===== config.mk =====
export PLATFORM = asap7
export DESIGN_NAME = mine_count_engine_flat
export DESIGN_NICKNAME = d
export VERILOG_FILES = /design/src/rtl/mine_pkg.sv /design/src/rtl/mine_count_engine_if.sv /design/src/rtl/neighbor_counter.sv /design/src/rtl/mine_count_engine.sv /design/src/flat_wrapper.sv
export SDC_FILE = /design/constraint.sdc
export NUM_CORES = 1
export LEC_CHECK = 0
export BUFFER_PORTS_ARGS = -buffer_cell BUFx2_ASAP7_75t_R
export CAP_MARGIN = 5
export CELL_PAD_IN_SITES_DETAIL_PLACEMENT = 2
export CELL_PAD_IN_SITES_GLOBAL_PLACEMENT = 2
export CORE_AREA = 1.2 1.2 14.4 14.6
export CORNER = WC
export DETAILED_ROUTE_END_ITERATION = 6
export DIE_AREA = 0 0 15.6 15.8
export GPL_TIMING_DRIVEN = 0
export PLACE_DENSITY = 0.84
export SYNTH_ARGS = -nofsm -noshare
export SYNTH_HDL_FRONTEND = slang
export SYNTH_HIERARCHICAL = 1
export SYNTH_MINIMUM_KEEP_SIZE = 0
export SYNTH_SLANG_ARGS = --single-unit
export TNS_END_PERCENT = 5

===== constraint.sdc =====
# times in ps, capacitances in fF
create_clock -name in_clka -period 3210 [get_ports in_clka]
set_input_delay 160.5 -clock in_clka [delete_from_list [all_inputs] [get_ports in_clka]]
set_output_delay 160.5 -clock in_clka [all_outputs]
set_load 2 [all_outputs]

===== src/rtl/mine_pkg.sv =====
// ============================================================================
// mine_pkg : board geometry, FSM encoding and popcount shared by RNG and engine
// Rev 1.0
// ============================================================================
`default_nettype none

package mine_pkg;

  localparam int ROWS  = 5;
  localparam int COLS  = 5;
  localparam int CELLS = ROWS * COLS;
  localparam int CNT_W = 4;
  localparam int IDX_W = 5;

  typedef enum logic [1:0] {
    IDLE = 2'd0,
    SCAN = 2'd1,
    DONE = 2'd2
  } state_t;

  function automatic logic [IDX_W-1:0] popcount(input logic [CELLS-1:0] m);
    logic [IDX_W-1:0] n;
    n = '0;
    for (int i = 0; i < CELLS; i++) begin
      n = n + IDX_W'(m[i]);
    end
    return n;
  endfunction

endpackage

`default_nettype wire


===== src/rtl/mine_count_engine_if.sv =====
// ============================================================================
// mine_count_engine_if : start/map input and per-cell result stream
// Rev 1.0
// ============================================================================
`default_nettype none

interface mine_count_engine_if;
  import mine_pkg::*;

  logic             in_start;
  logic [CELLS-1:0] in_mines;
  logic             in_ready;
  logic             out_valid;
  logic [IDX_W-1:0] out_index;
  logic [CNT_W-1:0] out_count;
  logic             out_is_mine;
  logic             out_busy;
  logic             out_done;
  logic [IDX_W-1:0] out_total;

  modport slave (
    input  in_start, in_mines, in_ready,
    output out_valid, out_index, out_count, out_is_mine,
    output out_busy, out_done, out_total
  );

  modport master (
    output in_start, in_mines, in_ready,
    input  out_valid, out_index, out_count, out_is_mine,
    input  out_busy, out_done, out_total
  );

endinterface

`default_nettype wire


===== src/rtl/neighbor_counter.sv =====
// ============================================================================
// neighbor_counter : clipped 8-neighbourhood mine count for one cell
// Rev 1.0
// ============================================================================
`default_nettype none

module neighbor_counter
  import mine_pkg::*;
(
  input  logic [CELLS-1:0] map,
  input  logic [IDX_W-1:0] idx,
  output logic [CNT_W-1:0] count,
  output logic             is_mine
);

  always_comb begin
    int row;
    int col;
    count   = '0;
    is_mine = map[idx];
    row     = int'(idx) / COLS;
    col     = int'(idx) % COLS;
    // Taps outside the board are dropped, so row ends never wrap into the next row.
    for (int dr = -1; dr <= 1; dr++) begin
      for (int dc = -1; dc <= 1; dc++) begin
        if (!(dr == 0 && dc == 0) &&
            (row + dr >= 0) && (row + dr < ROWS) &&
            (col + dc >= 0) && (col + dc < COLS)) begin
          count = count + CNT_W'(map[IDX_W'((row + dr) * COLS + (col + dc))]);
        end
      end
    end
  end

endmodule

`default_nettype wire


===== src/rtl/mine_count_engine.sv =====
// ============================================================================
// mine_count_engine : snapshots a mine map and streams per-cell counts 0..24
// Rev 1.0
// ============================================================================
`default_nettype none

module mine_count_engine
  import mine_pkg::*;
(
  input  logic                 in_clka,
  input  logic                 in_reset,
  mine_count_engine_if.slave   bus
);

  state_t           state_q, state_d;
  logic [CELLS-1:0] snap_q,  snap_d;
  logic [IDX_W-1:0] idx_q,   idx_d;
  logic [IDX_W-1:0] total_q, total_d;

  logic [CNT_W-1:0] nb_count;
  logic             nb_mine;

  neighbor_counter u_nbr (
    .map     (snap_q),
    .idx     (idx_q),
    .count   (nb_count),
    .is_mine (nb_mine)
  );

  always_ff @(negedge in_clka or posedge in_reset) begin
    if (in_reset) begin
      state_q <= IDLE;
      snap_q  <= '0;
      idx_q   <= '0;
      total_q <= '0;
    end else begin
      state_q <= state_d;
      snap_q  <= snap_d;
      idx_q   <= idx_d;
      total_q <= total_d;
    end
  end

  always_comb begin
    state_d = state_q;
    snap_d  = snap_q;
    idx_d   = idx_q;
    total_d = total_q;
    case (state_q)
      IDLE: begin
        if (bus.in_start) begin
          snap_d  = bus.in_mines;
          idx_d   = '0;
          state_d = SCAN;
        end
      end
      SCAN: begin
        if (bus.in_ready) begin
          if (idx_q == IDX_W'(CELLS - 1)) begin
            total_d = popcount(snap_q);
            state_d = DONE;
          end else begin
            idx_d = idx_q + IDX_W'(1);
          end
        end
      end
      DONE:    state_d = IDLE;
      default: state_d = IDLE;
    endcase
  end

  // Beat fields are zeroed outside SCAN so idle outputs read as all-zero.
  logic scan_active;
  assign scan_active     = (state_q == SCAN);

  assign bus.out_valid   = scan_active;
  assign bus.out_index   = scan_active ? idx_q    : '0;
  assign bus.out_count   = scan_active ? nb_count : '0;
  assign bus.out_is_mine = scan_active ? nb_mine  : 1'b0;
  assign bus.out_busy    = (state_q == SCAN) || (state_q == DONE);
  assign bus.out_done    = (state_q == DONE);
  assign bus.out_total   = total_q;

endmodule

`default_nettype wire


===== src/flat_wrapper.sv =====
// flat-port wrapper written by rule: the top's interface ports become plain ports
module mine_count_engine_flat import mine_pkg::*;
  (in_clka, in_reset, bus_in_start, bus_in_mines, bus_in_ready, bus_out_valid, bus_out_index, bus_out_count, bus_out_is_mine, bus_out_busy, bus_out_done, bus_out_total);
  mine_count_engine_if bus_i ();
  input  logic in_clka;
  input  logic in_reset;
  input wire logic [$bits(bus_i.in_start)-1:0] bus_in_start;
  input wire logic [$bits(bus_i.in_mines)-1:0] bus_in_mines;
  input wire logic [$bits(bus_i.in_ready)-1:0] bus_in_ready;
  output wire logic [$bits(bus_i.out_valid)-1:0] bus_out_valid;
  output wire logic [$bits(bus_i.out_index)-1:0] bus_out_index;
  output wire logic [$bits(bus_i.out_count)-1:0] bus_out_count;
  output wire logic [$bits(bus_i.out_is_mine)-1:0] bus_out_is_mine;
  output wire logic [$bits(bus_i.out_busy)-1:0] bus_out_busy;
  output wire logic [$bits(bus_i.out_done)-1:0] bus_out_done;
  output wire logic [$bits(bus_i.out_total)-1:0] bus_out_total;
  assign bus_i.in_start = bus_in_start;
  assign bus_i.in_mines = bus_in_mines;
  assign bus_i.in_ready = bus_in_ready;
  assign bus_out_valid = bus_i.out_valid;
  assign bus_out_index = bus_i.out_index;
  assign bus_out_count = bus_i.out_count;
  assign bus_out_is_mine = bus_i.out_is_mine;
  assign bus_out_busy = bus_i.out_busy;
  assign bus_out_done = bus_i.out_done;
  assign bus_out_total = bus_i.out_total;
  mine_count_engine u_core (.in_clka(in_clka), .in_reset(in_reset), .bus(bus_i));
endmodule

==> results.md, run 1 <==
- CTS H-tree lvls: 2
- Global-route wire length before repair: 3590 um
- Share of the synthesized area in the top cell type: 19.7%
- Worst min path class: flip-flop to flip-flop
- I/O Buffers: 46
- DRT iter0 DRCs: 166
- Max Cap Viol: 0
- FILL cells: 1,270
- Initial Utilization: 41.0%
- M3 usage: 26.6%
- CP Max Fanout: 21
- Sequential element share of the synthesized area: 19.7%
- Footprint of the multi-input gates: 49.1 um^2
- Area Growth Syn to Fin: 16.2%
- CP dominant cell by count: FAx1
- Antenna-violating nets left: 0
- Routed WL per cell: 2.78 um
- Final instance area: 82.7 um^2
- Via-to-Cell Ratio: 7.40
- Ports: 47
- Synth warn: 34
- Final TNS setup: 0 ps
- Cells after Synth: 615
- Share of cells above drive strength 1: 41.2%
- Largest delay share family, worst path: buffers and inverters
- GR Util M2: 25.0%
- Register bit count reported by yosys: 37
- Placement Setup Slack: -83.0 ps
- Pre-Repair DR Iteration Count: 4
- # rows: 49
- M4 usage: 2.20%
- Worst slew margin: 45.0%
- Congestion Overflow GR: 0
- CTS clk-pin slew, worst paths: 22 ps
- Die H: 15.8 um
- DRT Wirelength: 2350 um
- Register Area: 14.0 um^2
- Crit end category: primary output
- Net count, final: 803
- Hold-fix buffers, CTS: 0
- CTS tree: done
- Setup ws final: 50.2 ps
- Worst r2r src: u_core/snap_q[7]
- Vias in the first global route: 6,237
- Area after DPL: 79.2 um^2
- CP Launch Point: u_core/idx_q[1]
- Slowest-stage cell, CP: DFFASRHQNx1
- DIE WIDTH: 15.6 um
- Fraction of registers with async set/reset: 100%
- Die area: 246 um^2
- Antenna diodes: 0
- Arr. time, crit path: 2999 ps
- Synth cell types: 46
- Area leader, netlist: DFFASRHQNx1
- Crit Path Class: flip-flop to primary output
- CP Launch Type: flip-flop
- Clk buf depth: 2
- Setup skew after layout: 12.7 ps
- Sink Count: 37
- Core area: 174 um^2
- CTS root buf: BUFx4
- Residual DRC count: 0
- Hold WS: 106 ps
- Setup violators final: 0
- Worst path required time: 3050 ps
- Outcome: finished, final reports clean
- Actual slew at the worst max-slew pin: 176 ps
- Tot GR Track Use: 11.6%
- Clk Latency, worst-skew pair: 119 ps
- Final Wtd Congestion: 0.570
- Hold Startpoint: u_core/state_q[0]
- Top post-synthesis cells by area: DFFASRHQNx1 (20%), OA21x2 (8.9%), NAND2x1 (7.4%)
- Crit path buf inv count: 9
- GR peak layer: M3
- Max incr delay on CP: 102 ps
- Hpwl dp: 1710 um
- Vias: 6,271
- Final hold vios: 0
- Main flop type after synthesis: DFFASRHQNx1
- Cts bufs inserted: 5
- Largest net degree at the start of global routing: 22
- Slew Viols, Final: 0
- Avg Inst Size Synth: 0.116 um^2
- Mapped cell area: 71.2 um^2
cell families (layout without fill, tap and decap cells):
logic type      count (synthesis)  after routing  share of synthesized area, %
other cells                     1             37                        0.0615
fa+ha+maj                      30             30                          8.09
xor+xnor                       23             23                          5.24
compound gates                198            198                          31.1
buf+inv                       133            232                          11.2
flops                          37             37                          19.7
simple gates                  193            193                          24.5
metal layers:
metal,wire length [um],part of all wire (%)
M7,0,0
M6,0,0
M5,47,2.0
M4,162,6.9
M3,1270,54
M2,873,37
layout by cell type, fill, tap and decap left out, types with 3 or more instances in the layout:
master / n
INVx1: 116
BUFx2: 81
OA21x2: 62
NAND2x1: 60
OA211x2: 41
AND2x2: 39
DFFASRHQNx1: 37
TIEHIx1: 37
AO21x1: 33
AND3x1: 27
FAx1: 25
AOI21x1: 23
OR3x1: 18
XNOR2x2: 17
NOR2x1: 17
OR2x2: 12
OAI21x1: 11
BUFx3: 10
OR4x1: 8
AO221x1: 7
BUFx4: 5
INVx2: 5
MAJx2: 5
OA31x2: 5
BUFx6f: 5
AO22x1: 5
AO32x1: 4
INVx4: 3
XOR2x2: 3
sequential cells by signal (all words and copies together), names as in the netlist:
register	cells
u_core/snap_q	25
u_core/idx_q	5
u_core/bus.out_total	5
u_core/state_q	2
worst min-delay path: cells and delay by family, from the launching register on:
kind                   cells  cell delay, ps
AOI/OAI and AO/OA          1              17
buffers and inverters      1              42
DFF                        1              76
cell usage after synthesis (11+ instances only):
master       number
INVx1            83
FAx1             25
AOI21x1          23
OA211x2          41
AO21x1           33
DFFASRHQNx1      37
XNOR2x2          17
AND3x1           27
OAI21x1          11
BUFx2            29
NAND2x1          60
OR2x2            12
NOR2x1           17
AND2x2           39
OA21x2           62
OR3x1            18
final cells by class:
| cell class | instances | share of cell area (%) |
|---|---|---|
| Multi-Input combinational cell | 444 | 59.4 |
| Tie cell | 37 | 1.96 |
| Buffer | 41 | 4.48 |
| Sequential cell | 37 | 17.0 |
| Inverter | 88 | 4.93 |
| Clock buffer | 7 | 1.39 |
| Tap cell | 98 | 3.45 |
| Timing Repair Buffer | 58 | 5.38 |
| Clock inverter | 38 | 2.08 |
metrics by stage:
| step | cells | utilization (%) |
|---|---|---|
| after floorplan | 651 | - |
| after global placement | 795 | 45.5 |
| after detailed placement | 796 | 45.6 |
| after CTS | 848 | 47.6 |
| after global routing | 848 | 47.7 |
| final | 848 | 47.7 |
path summary, 6_finish.rpt:
check,endpoint,slack [ps],cells after the start
setup / recovery,bus_out_count[1],50,25
hold / removal,u_core/idx_q[0],106,2
setup reg to reg,u_core/bus.out_total[4],2088,17
hold reg to reg,u_core/idx_q[0],106,2
max in group asynchronous,u_core/snap_q[22],1426,3
min in group asynchronous,u_core/bus.out_total[2],1676,2
what timing repair did:
action,4_1_cts,5_1_grt
hold endpoints to repair,0,0
pin swaps,5,7
resized for setup,1,4
endpoints found under the setup margin,4,3
setup buffers,9,2
Power of run 1 is not shown: default switching activity piles up to over one toggle a cycle in this logic, so the estimate is an artifact.
==> inputs of run 2 (changes only) <==
--- a/config.mk
+++ b/config.mk
@@ -9,12 +9,12 @@
 export CAP_MARGIN = 5
 export CELL_PAD_IN_SITES_DETAIL_PLACEMENT = 2
 export CELL_PAD_IN_SITES_GLOBAL_PLACEMENT = 2
-export CORE_AREA = 1.2 1.2 14.4 14.6
+export CORE_AREA = 1.2 1.2 17.3 14.3
 export CORNER = WC
 export DETAILED_ROUTE_END_ITERATION = 6
-export DIE_AREA = 0 0 15.6 15.8
+export DIE_AREA = 0 0 18.5 15.5
 export GPL_TIMING_DRIVEN = 0
-export PLACE_DENSITY = 0.84
+export PLACE_DENSITY = 0.76
 export SYNTH_ARGS = -nofsm -noshare
 export SYNTH_HDL_FRONTEND = slang
 export SYNTH_HIERARCHICAL = 1
==> constraint.sdc (replaced) <==
# times in ps, capacitances in fF
create_clock -name in_clka -period 2850 [get_ports in_clka]
set_input_delay 142.5 -clock in_clka [delete_from_list [all_inputs] [get_ports in_clka]]
set_output_delay 142.5 -clock in_clka [all_outputs]
set_load 2 [all_outputs]
==> run 2 against run 1 <==
Compared with the run above:
- cell area grew 5.2%
- non-clock buffer count grew 35
- flip-flop and latch count is the same
- first-iteration DRC count shrank 4.2%
- critical endpoint unchanged
- global-route usage shrank 2.3 points
- critical path type unchanged
- critical path depth shrank 1
==> results.md, run 2 (synthesized netlist as in run 1, its figures left out) <==
- Share of cells above drive strength 1: 44.8%
- CTS root buf: BUFx4
- Area Growth Syn to Fin: 22.3%
- Setup ws final: 20.4 ps
- Via-to-Cell Ratio: 7.19
- Setup skew after layout: 9.52 ps
- Initial Utilization: 35.0%
- Largest net degree at the start of global routing: 21
- Actual slew at the worst max-slew pin: 172 ps
- Antenna-violating nets left: 0
- Cts bufs inserted: 5
- Footprint of the multi-input gates: 49.3 um^2
- Vias in the first global route: 6,325
- CP Launch Type: flip-flop
- # rows: 47
- Flip-flop count of the largest register after layout: 25
- FILL cells: 1,400
- DRT iter0 DRCs: 159
- Crit Path Class: flip-flop to primary output
- Final Wtd Congestion: 0.578
- Net count, final: 838
- Pre-Repair DR Iteration Count: 4
- Final instance area: 87.0 um^2
- Congestion Overflow GR: 0
- Crit end category: primary output
- CTS clk-pin slew, worst paths: 19 ps
- DRT Wirelength: 2230 um
- Routed WL per cell: 2.53 um
- Core area: 204 um^2
- Worst slew margin: 46.2%
- CP Max Fanout: 7
- Commonest non-fill, non-tap cell in the layout: INVx1
- Clk buf depth: 2
- Most frequent cells in the layout: INVx1 (112), BUFx2 (96), OA21x2 (62), NAND2x1 (59), OA211x2 (41)
- Tot GR Track Use: 9.32%
- Slew Viols, Final: 0
- Sink Count: 37
- Clk Latency, worst-skew pair: 114 ps
- Register Area: 14.0 um^2
- Final TNS setup: 0 ps
- Placement Setup Slack: -257 ps
- Residual DRC count: 0
- Largest delay share family, worst path: adder cells
- CP Cell Sequence: INVx3 -> BUFx6f -> INVx5 -> BUFx6f -> BUFx12f -> OR3x1 -> OA211x2 -> AO21x2 -> FAx1 -> XNOR2x2 -> NAND2x1 -> OA211x2 -> AOI21x1 -> OA21x2 -> FAx1 -> XNOR2x2 -> FAx1 -> INVx1 -> XNOR2x1 -> NOR2x1 -> FAx1 -> INVx1 -> AND3x2 -> BUFx6f
- Reg with most FFs: u_core/snap_q
- Crit path buf inv count: 8
- Antenna diodes: 0
- RSZ-0062 raised after global routing: yes
- Die H: 15.5 um
- Max incr delay on CP: 105 ps
- Hold-fix buffers, CTS: 0
- I/O Buffers: 46
- Setup violators final: 0
- CP dominant cell by count: FAx1
- Vias: 6,323
- CTS H-tree lvls: 2
- Worst path required time: 2708 ps
- Global-route wire length before repair: 3410 um
- CTS tree: done
- Die area: 287 um^2
- Worst min path class: flip-flop to flip-flop
- DIE WIDTH: 18.5 um
- Final hold vios: 0
- Outcome: finished, final reports clean
- Slowest-stage cell, CP: DFFASRHQNx1
- Ports: 47
- Hpwl dp: 1720 um
- Max Cap Viol: 0
- Arr. time, crit path: 2687 ps
- Area after DPL: 79.7 um^2
[run 2: path summary, 6_finish.rpt]
| check | from | end | slack (ps) | cells after the start |
|---|---|---|---|---|
| max | u_core/idx_q[1] | bus_out_count[1] | 20 | 24 |
| min | u_core/snap_q[5] | u_core/snap_q[5] | 104 | 2 |
| max reg2reg | u_core/snap_q[7] | u_core/bus.out_total[4] | 1751 | 17 |
| min reg2reg | u_core/snap_q[5] | u_core/snap_q[5] | 104 | 2 |
| max in group asynchronous | in_reset | u_core/idx_q[4] | 1263 | 3 |
| min in group asynchronous | in_reset | u_core/snap_q[15] | 1486 | 2 |
[run 2: repair_timing]
action / CTS / global route
pin swaps: 19 / 17
hold endpoints to repair: 0 / 0
gates resized for setup: 63 / 12
setup buffers: 35 / 14
setup endpoints to repair: 4 / 3
[run 2: layer usage]
layer	up-vias	wire length (um)	GRT usage (%)
M7	-	0	0
M6	0	0	0
M5	0	30	1.16
M4	47	223	3.18
M3	344	1060	18.6
M2	3611	909	22.1
M1	2321	-	-
[run 2: layout make-up]
| cell class | instances | area share (%) |
|---|---|---|
| plain buffers | 38 | 6.00 |
| clock buffers | 5 | 0.586 |
| clock inverters | 40 | 2.08 |
| inverters | 88 | 4.91 |
| multi-input cells | 444 | 56.7 |
| flip-flops and latches | 37 | 16.1 |
| well taps | 94 | 3.15 |
| tie cells | 37 | 1.86 |
| repair buffers | 96 | 8.64 |
[run 2: through the flow]
step                hold WS (ps)  std cells  util (%)
finish                       104        879      42.8
floorplan                    100        651         -
global route                 109        879      42.8
CTS                          106        866      42.2
detailed placement           104        792      39.2
global placement             104        791      39.0
[run 2: tightest hold or removal path, stage by stage (launching register included)]
cell,delay (ps)
DFFASRHQNx1,85
NAND2x1,17
OA21x2,25
Power of run 2 is left out for the same reason.
==> inputs of run 3 (changes only) <==
--- a/config.mk
+++ b/config.mk
@@ -14,7 +14,7 @@
 export DETAILED_ROUTE_END_ITERATION = 6
 export DIE_AREA = 0 0 18.5 15.5
 export GPL_TIMING_DRIVEN = 0
-export PLACE_DENSITY = 0.76
+export PLACE_DENSITY = 0.79
 export SYNTH_ARGS = -nofsm -noshare
 export SYNTH_HDL_FRONTEND = slang
 export SYNTH_HIERARCHICAL = 1
==> run 3 against run 2 <==
Compared with the run above:
- utilization rose by 0.42 points
- die area did not move
- cell count fell by 0.57%
- clock-buffer cell count rose by 2
- via count rose by 1.6%
- non-clock buffer count fell by 5
- largest cell class unchanged
- global-route usage fell by 0.20 points
==> results.md, run 3 (synthesized netlist as in run 1, its figures left out) <==
- Reg with most FFs: u_core/snap_q
- Final Wtd Congestion: 0.596
- CTS H-tree lvls: 2
- Worst r2r src: u_core/snap_q[9]
- Slowest-stage cell, CP: DFFASRHQNx1
- Core area: 204 um^2
- Net count, final: 833
- Arr. time, crit path: 2680 ps
- CTS clk-pin slew, worst paths: 21 ps
- CTS root buf: BUFx4
- Setup violators final: 0
- Share of cells above drive strength 1: 44.9%
- Worst slew margin: 48.9%
- Residual DRC count: 0
- CP Launch Point: u_core/idx_q[2]
- Worst path required time: 2708 ps
- CP Max Fanout: 10
- Worst min path class: flip-flop to flip-flop
- Setup skew after layout: 9.11 ps
- Max Cap Viol: 0
- Register Area: 14.0 um^2
- Clk buf depth: 2
- FILL cells: 1,350
- CTS tree: done
- Crit Path Class: flip-flop to primary output
- Clk Latency, worst-skew pair: 114 ps
- Crit end category: primary output
- Pre-Repair DR Iteration Count: 2
- Hold endpoint: u_core/snap_q[7]
- Vias: 6,427
- Hold Startpoint: u_core/snap_q[7]
- CP Cell Sequence: INVx4 -> BUFx12f -> AND2x2 -> OR3x1 -> OA21x2 -> OA211x2 -> AO21x2 -> FAx1 -> AND3x1 -> OA21x2 -> OA21x2 -> AO221x1 -> OAI21x1 -> OA21x2 -> FAx1 -> XNOR2x2 -> FAx1 -> INVx1 -> XNOR2x1 -> NOR2x1 -> FAx1 -> INVx1 -> AND3x2 -> BUFx6f
- DRT Wirelength: 2220 um
- Critical R2R Capture: u_core/bus.out_total[4]
- Tot GR Track Use: 9.12%
- Global-route wire length before repair: 3360 um
- Area after DPL: 79.7 um^2
- Hpwl dp: 1710 um
- Outcome: finished, final reports clean
- Commonest non-fill, non-tap cell in the layout: INVx1
- Largest net degree at the start of global routing: 21
- Die area: 287 um^2
- Cells on worst reg2reg path: 17
- Vias in the first global route: 6,178
- Final instance area: 87.9 um^2
- Footprint of the multi-input gates: 49.4 um^2
- Most frequent cells in the layout: INVx1 (109), BUFx2 (96), OA21x2 (62), NAND2x1 (59), OA211x2 (41)
- Cts bufs inserted: 5
- Actual slew at the worst max-slew pin: 163 ps
- I/O Buffers: 46
- Flip-flop count of the largest register after layout: 25
- Antenna-violating nets left: 0
- Congestion Overflow GR: 0
- Flop-to-flop setup slack: 1768 ps
- Antenna diodes: 0
- Ports: 47
- Slew Viols, Final: 0
- Area Growth Syn to Fin: 23.5%
- DIE WIDTH: 18.5 um
- Die H: 15.5 um
- Sink Count: 37
- Hold depth: 2
- Hold WS: 104 ps
- Routed WL per cell: 2.54 um
- Final hold vios: 0
- Max incr delay on CP: 103 ps
- Via-to-Cell Ratio: 7.35
- CP Launch Type: flip-flop
- Initial Utilization: 35.0%
- DRT iter0 DRCs: 115
- # rows: 47
==> run 3: cell count changes in the layout (fill, tap and decap cells not counted), sizes merged <==
cell and change:
INV -2, BUF -3
==> run 3: worst max path at each step <==
stage                             to  slack (ps)  depth (start not counted)
CTS                 bus_out_count[1]         0.7                         25
global route        bus_out_count[1]         -13                         23
floorplan           bus_out_count[1]         -25                         24
detailed placement  bus_out_count[1]        -240                         23
global placement    bus_out_count[1]        -217                         23
finish              bus_out_count[1]          28                         24
==> run 3: timing repair <==
| action | in CTS | in global routing |
|---|---|---|
| hold buffers | 0 | 0 |
| endpoints found under the setup margin | 4 | 4 |
| setup buffers | 27 | 22 |
| resized for setup | 42 | 47 |
| pin swaps | 12 | 14 |
| hold endpoints to repair | 0 | 0 |
| cloned | 0 | 0 |
==> run 3: cell type report <==
class	count	area share, %
clock buffer	7	1.58
buffer	34	5.94
inverter	88	4.88
timing repair buffer	95	8.53
tie	37	1.84
multi-input combinational	444	56.2
tap	94	3.12
sequential	37	16.0
clock inverter	38	1.92
==> run 3: critical path: cells and delay by family, from the launching register on <==
family	cells	cell delay (ps)
xor+xnor	2	113
compound gates	8	288
fa+ha+maj	4	287
buf+inv	5	137
simple gates	5	208
flops	1	103
==> run 3: per-stage QoR <==
step                setup TNS, ps  setup WS, ps  util (%)  std cells
floorplan                   -47.3         -24.5         -        651
global placement             -726          -217      39.0        791
detailed placement           -825          -240      39.2        792
CTS                             0         0.673      42.0        859
global route                -21.9         -13.5      43.2        874
finish                          0          27.6      43.2        874
==> run 3: metal layers <==
| layer | vias to the layer above | part of all wire (%) | routed length, um | track usage, % |
|---|---|---|---|---|
| M7 | - | 0 | 0 | 0 |
| M6 | 0 | 0 | 0 | 0 |
| M5 | 0 | 1.4 | 30 | 1.15 |
| M4 | 54 | 11 | 244 | 3.41 |
| M3 | 403 | 48 | 1060 | 17.4 |
| M2 | 3662 | 40 | 889 | 22.3 |
| M1 | 2308 | - | - | - |
Power of run 3 is left out for the same reason.
